File: config.mk
export PLATFORM = ihp-sg13g2
export DESIGN_NAME = serial_adder
export DESIGN_NICKNAME = d
export VERILOG_FILES = /design/src/rtl/serial_adder.sv
export SDC_FILE = /design/constraint.sdc
export NUM_CORES = 1
export LEC_CHECK = 0
export BUFFER_PORTS_ARGS = -buffer_cell sg13g2_buf_2
export CAP_MARGIN = 15
export CORE_MARGIN = 24
export CORE_UTILIZATION = 53
export DETAILED_ROUTE_END_ITERATION = 16
export PLACE_DENSITY = 0.78
export SLEW_MARGIN = 20
export SYNTH_ARGS = -nofsm -noshare
export SYNTH_HDL_FRONTEND = slang
export SYNTH_SLANG_ARGS = --single-unit
File: constraint.sdc
create_clock -name clk -period 1.4 [get_ports clk]
set_clock_uncertainty 0.2 [all_clocks]
set_input_delay 0.28 -clock clk [delete_from_list [all_inputs] [get_ports clk]]
set_output_delay 0.28 -clock clk [all_outputs]
set_load 0.02 [all_outputs]
File: src/rtl/serial_adder.sv
// serial_adder: bit-serial adder, one result bit per clock, LSB first.
// The operands are captured when start is accepted. WIDTH edges of SHIFT
// follow, then one DONE cycle that pulses done. The result ({cout,sum}) is
// held until the next completion.
// Optional feature: define SERIAL_ADDER_SUB_EN to add a 'sub' input. When sub
// is high, the block computes a - b as a + ~b + 1.
module serial_adder #(
    parameter int WIDTH = 8
) (
    input  logic             clk,
    input  logic             rst_n,
    input  logic             start,
    input  logic [WIDTH-1:0] a,
    input  logic [WIDTH-1:0] b,
    input  logic             cin,
`ifdef SERIAL_ADDER_SUB_EN
    input  logic             sub,
`endif
    output logic             busy,
    output logic             done,
    output logic [WIDTH-1:0] sum,
    output logic             cout
);

    // Counter just wide enough to reach WIDTH-1 (WIDTH >= 2 keeps this >= 1).
    localparam int CW = $clog2(WIDTH);
    localparam logic [CW-1:0] LAST_COUNT = CW'(WIDTH - 1);

    typedef enum logic [1:0] {
        IDLE  = 2'd0,
        SHIFT = 2'd1,
        DONE  = 2'd2
    } state_t;

    state_t state_reg;
    state_t state_next;

    // Datapath state
    logic [WIDTH-1:0] a_reg;
    logic [WIDTH-1:0] b_reg;
    logic [WIDTH-1:0] result_reg;
    logic [WIDTH-1:0] sum_reg;
    logic             carry_reg;
    logic             cout_reg;
    logic [CW-1:0]    count_reg;

    // Control decode
    logic accept;
    logic shift_en;
    logic last_bit;

    // Capture-time values: B may be inverted and the carry forced when
    // subtracting.
    logic             sub_sel;
    logic [WIDTH-1:0] b_load;
    logic             carry_load;

    // One-bit full adder on the current LSBs
    logic             bit_sum;
    logic             bit_carry;
    logic [WIDTH-1:0] result_next;

`ifdef SERIAL_ADDER_SUB_EN
    assign sub_sel = sub;
`else
    assign sub_sel = 1'b0;
`endif

    // Conditional per-bit inversion of B for subtraction
    genvar gi;
    generate
        for (gi = 0; gi < WIDTH; gi = gi + 1) begin : g_b_load
            assign b_load[gi] = b[gi] ^ sub_sel;
        end
    endgenerate

    // Two's-complement subtract needs the +1, and it overrides cin.
    assign carry_load = sub_sel ? 1'b1 : cin;

    assign accept   = (state_reg == IDLE) && start;
    assign shift_en = (state_reg == SHIFT);
    assign last_bit = shift_en && (count_reg == LAST_COUNT);

    assign bit_sum     = a_reg[0] ^ b_reg[0] ^ carry_reg;
    assign bit_carry   = (a_reg[0] & b_reg[0]) | (a_reg[0] & carry_reg) | (b_reg[0] & carry_reg);
    assign result_next = {bit_sum, result_reg[WIDTH-1:1]};

    // State register
    always_ff @(posedge clk or negedge rst_n) begin
        if (!rst_n) begin
            state_reg <= IDLE;
        end else begin
            state_reg <= state_next;
        end
    end

    // Next-state logic: start only matters in IDLE; DONE always lasts one cycle
    always_comb begin
        state_next = state_reg;
        case (state_reg)
            IDLE:    if (start) state_next = SHIFT;
            SHIFT:   if (count_reg == LAST_COUNT) state_next = DONE;
            DONE:    state_next = IDLE;
            default: state_next = IDLE;
        endcase
    end

    // Output decode from state
    always_comb begin
        busy = 1'b0;
        done = 1'b0;
        case (state_reg)
            SHIFT: busy = 1'b1;
            DONE: begin
                busy = 1'b1;
                done = 1'b1;
            end
            default: begin
                busy = 1'b0;
                done = 1'b0;
            end
        endcase
    end

    // Operand shift registers: load on accept, shift right each SHIFT edge
    always_ff @(posedge clk or negedge rst_n) begin
        if (!rst_n) begin
            a_reg <= '0;
            b_reg <= '0;
        end else if (accept) begin
            a_reg <= a;
            b_reg <= b_load;
        end else if (shift_en) begin
            a_reg <= a_reg >> 1;
            b_reg <= b_reg >> 1;
        end
    end

    // Carry flop and bit counter
    always_ff @(posedge clk or negedge rst_n) begin
        if (!rst_n) begin
            carry_reg <= 1'b0;
            count_reg <= '0;
        end else if (accept) begin
            carry_reg <= carry_load;
            count_reg <= '0;
        end else if (shift_en) begin
            carry_reg <= bit_carry;
            count_reg <= count_reg + CW'(1);
        end
    end

    // Result shift register: each new sum bit enters at the MSB
    always_ff @(posedge clk or negedge rst_n) begin
        if (!rst_n) begin
            result_reg <= '0;
        end else if (shift_en) begin
            result_reg <= result_next;
        end
    end

    // Published result: updated only on the edge entering DONE, held otherwise
    always_ff @(posedge clk or negedge rst_n) begin
        if (!rst_n) begin
            sum_reg  <= '0;
            cout_reg <= 1'b0;
        end else if (last_bit) begin
            sum_reg  <= result_next;
            cout_reg <= bit_carry;
        end
    end

    assign sum  = sum_reg;
    assign cout = cout_reg;

endmodule

== Yosys cells after proc, flatten, opt, wreduce, memory -nomap -nowiden ==
Cells that the tools add are included.
W data, S select, Z words.

* Flip-flop bits (word level): 39
* Bits in latches: 0
* RAM bits: 0
* Bits in read-only memories: 0
* Output and inout port bits: 11
* Logic and storage cells: 40
* Memories: 0

* Add/sub/neg operators: 1
* Multiply operators: 0
* Divide/modulo/power cells: 0
* Order comparisons: 0
* Equal/unequal tests: 5
* Shifts and indexed selects: 0
* Multiplexer cells: 13
* Bitwise logic cells: 7
* Reduce and logical (&&, ||, !) cells: 6

{| class="wikitable"
|+ Operators by type and width
! operator !! count
|-
| $mux W8 || 4
|-
| $mux W3 || 2
|-
| $mux W1 || 4
|-
| $mux W2 || 2
|-
| $pmux W2 S2 || 1
|-
| $add A3 B1 Y3 const B || 1
|-
| $and A1 B1 Y1 || 3
|-
| $eq A3 B3 Y1 const B || 1
|-
| $eq A2 B1 Y1 const B || 1
|-
| $eq A2 B2 Y1 const B || 1
|-
| $logic_and A1 B1 Y1 || 2
|-
| $logic_not A2 Y1 || 1
|-
| $ne A2 B1 Y1 const B || 1
|-
| $ne A2 B2 Y1 const B || 1
|-
| $or A1 B1 Y1 || 2
|-
| $reduce_and A2 Y1 || 1
|-
| $reduce_bool A2 Y1 || 1
|-
| $reduce_or A2 Y1 || 1
|-
| $xor A1 B1 Y1 || 2
|}

== Logic depth before layout (Yosys ltp) ==
* Word-level depth: 5
* Gate-level depth with buffers: 5
* Depth with buffers taken out: 3

== Worst setup path before layout ==
OpenSTA, ideal clock, no wires.

* Path kind: register to output
* Start: register state_reg[1]
* End: output busy
* Arrival: 0.704 ns
* Path slack: 0.216 ns
* Stages on the path, launching flop included: 5
* Path buffers: 1
* Path through: dfrbpq_1 > buf_2 > inv_1 > nor2_1 > nand2b_1

* Longest elaborated chain between the ends: 3
* Elaborated cells between the ends (all ways): 4
* Classes of those cells: eq/ne (2); mux (1); reduce/logical (1)

{| class="wikitable"
|+ RTL lines
! element !! line !! source
|-
| start: declaration || 35 || <nowiki>state_t state_reg;</nowiki>
|-
| start signal: assignment || 93 || <nowiki>state_reg <= state_next;</nowiki>
|-
| $eq A2 B1 Y1 or $eq A2 B2 Y1 (tied branches) || 112 || <nowiki>case (state_reg)</nowiki>
|-
| $reduce_or A2 Y1 (no source line) (*) || n/a ||
|-
| $mux W1 (*) || 112 ||
|-
| end: declaration || 19 || <nowiki>output logic busy,</nowiki>
|}

Every way passes the cells marked *; elsewhere a longest branch is shown, timed or not.

== Worst setup path after layout ==
Ends and elaborated chain as after synthesis.

==> flow_summary.toml <==
[min_path]
hp-class = "in -> reg"
holdPathStages = 3
hold_path_end = "b_reg[7]$_DFFE_PN0P_"
hp-start = "b[7]"

[grt]
grt_usage_pct = 5.360
grt_pass1_vias = 1313
grt_first_pass_wirelength_um = 8892
overflow = 0
antenna_found_initial = 0
grt_max_degree = 9

[synthesis]
synthCells = 149
synth_fp_nets = 169
ys_warn_count = 1
netlist_area_sq_um = 3086
yosysUniqueCellTypes = 23
synth-seq-area-share_pct = 60.33
avgSynthCellArea_sq_um = 20.71
synth_seq_cells = 38

[clock_network]
clk_pin_slew_ns = 0.04
insertion_delay_ns = 0.22
cts_tree = "built"
cts_setup_buffers = 0
htree_levels = 3
cts-root-buf = "buf_4"
cts.sink_count = 38
cts_made_buffers = 9
cts.path.max_buffers = 2

[timing]
rsz0062_at_grt = "false"
worst_pin_slew_ns = 0.2232
finalSetupTns_ns = 0
hold_viol = 0
finalMaxSlewViolations = 0
hold-worst-slack_ns = 0.04731
drv_fanout = 0
clock.fmax_ghz = 0.7531
setup_viol = 0
period_minus_slack_ns = 1.328
finalCritPeriodShare_pct = 94.85
relSlewSlack_pct = 91.10

[setup_path]
start_kind = "flop"
end_kind = "primary output"
critPathArrivalTime_ns = 0.85
critPathKind = "reg -> out"
rr_worst_depth = 4
reg2reg_slack_ns = 0.15
regToRegStartpoint = "count_reg[0]$_DFFE_PN0P_"
worstReg2RegEnd = "sum[2]$_DFFE_PN0P_"
worstPathMaxFanout = 7
cp_data_required_time_ns = 0.92

[floorplanning]
nWellTaps = 0
start_util_pct = 56.66
die_h_um = 124.3
die_x_um = 124.3
rows = 19
core_sq_um = 5447
die_area_sq_um = 15450
io_pins = 31

[drt]
first_pass_iters = 5
vias = 1321
vias_per_cell = 6.507
drc = 0
ant_nets = 0
routedWlPerCell_um = 28.76
drt-initial-drc-count = 108
wl_um = 5839

[final_layout]
antenna_cells = 0
area_delta_synth_final_pct = 16.28
fillers = 258
nNetsFinal = 223
final_cell_count_no_fill = 203
drive_gt1_share_pct = 23.65

[placed_design]
post-place-cells = 192
portBuffers = 30
gp_congestion = 0.4975
hpwl_um = 4536

[pwr]
powerDensity_nw_per_um2 = 1059
ir_drop_uv = 7627
p_leak_nw = 139.2

[status]
outcome = "complete, no violations"

[flow_run]
maxCapViolations = 0
report_power, final:
group	switching, mW	internal, mW
clock network	0.237	0.239
registers	0.215	2.12
logic	0.480	0.508
total	0.932	2.87
area by class of cell:
cell class | count | area (sq um) | area share (%)
clock buffers | 9 | 130.6 | 3.640
multi-input cells | 97 | 1096 | 30.54
flip-flops and latches | 38 | 1865 | 51.97
repair buffers | 53 | 462.7 | 12.89
clock inverters | 2 | 10.89 | 0.3033
inverters | 4 | 23.59 | 0.6572
metrics by stage:
step                      power (mW)  util (%)  setup WS (ns)  area (sq um)
after detailed placement       3.330     63.06         0.1331          3435
after floorplan                2.994         -         0.2156          3086
after global placement         3.262     63.06         0.1745          3435
final                          3.799     65.89        0.07215          3589
after CTS                      3.813     65.72       0.004789          3580
after global routing           3.990     65.89       0.007419          3589
cells in the final DEF (no fill, tap or decap), types with 2 or more instances in the layout:
master | netlist | routed
dfrbpq_1 | 38 | 36
o21ai_1 | 35 | 35
buf_2 | 6 | 30
buf_1 | 2 | 21
mux2_1 | 18 | 18
a22oi_1 | 17 | 17
buf_4 | 1 | 10
inv_1 | 4 | 5
nand2_1 | 5 | 5
nand2b_1 | 3 | 3
nor3_1 | 3 | 3
nor2_1 | 2 | 2
xnor2_1 | 2 | 2
nor2b_2 | 2 | 2
nor4_1 | 2 | 2
and2_1 | 2 | 2
dfrbpq_2 | 0 | 2
per-layer routing:
metal,global-route usage (%),vias up,wire [um]
Metal4,0.2384,0,332
Metal1,-,683,-
Metal5,0,-,0
Metal3,7.228,59,2271
Metal2,14.93,579,3234
how the worst max path moves through the flow:
stage	startpoint	to	slack, ns	cells past startpoint
floorplan	state_reg[1]$_DFFE_PN0P_	busy	0.22	4
global route	state_reg[1]$_DFFE_PN0P_	busy	0.007	4
finish	state_reg[1]$_DFFE_PN0P_	busy	0.07	4
CTS	state_reg[1]$_DFFE_PN0P_	busy	0.005	4
global placement	start	b_reg[5]$_DFFE_PN0P_	0.17	5
detailed placement	start	b_reg[3]$_DFFE_PN0P_	0.13	5
critical path, stage by stage, from the launching register on:
cell and delay, ns:
dfrbpq_2 0.22, nand2b_1 0.11, buf_4 0.14, nand2b_1 0.06, buf_2 0.10
Yosys cell counts, drive strengths merged:
cell type | n | share of area, %
dfrbpq | 38 | 60
o21ai | 35 | 10
mux2 | 18 | 11
a22oi | 17 | 6.0
buf | 10 | 3.5
nand2 | 5 | 1.2
inv | 4 | 0.71
nor3 | 4 | 1.4
nand2b | 3 | 0.88
nor2 | 3 | 0.82
nor2b | 3 | 1.1
and2 | 2 | 0.59
nor4 | 2 | 0.71
xnor2 | 2 | 0.94
and3 | 1 | 0.41
nand3 | 1 | 0.29
or2 | 1 | 0.29
kinds of logic (layout without fill, tap and decap cells):
| group | after synthesis | after routing | synth area share, % |
|---|---|---|---|
| XOR/XNOR | 2 | 2 | 0.9408 |
| flip-flops | 38 | 38 | 60.33 |
| AND/OR/NAND/NOR | 25 | 25 | 7.703 |
| multiplexers | 18 | 18 | 10.58 |
| AO/OA/AOI/OAI | 52 | 52 | 16.27 |
| buffers and inverters | 14 | 68 | 4.175 |
what timing repair did:
action,4_1_cts,5_1_grt
hold endpoints to repair,0,0
endpoints found under the setup margin,1,1
hold buffers,0,0
gates resized for setup,2,3
Note: power is estimated with default switching activity, not from simulation.
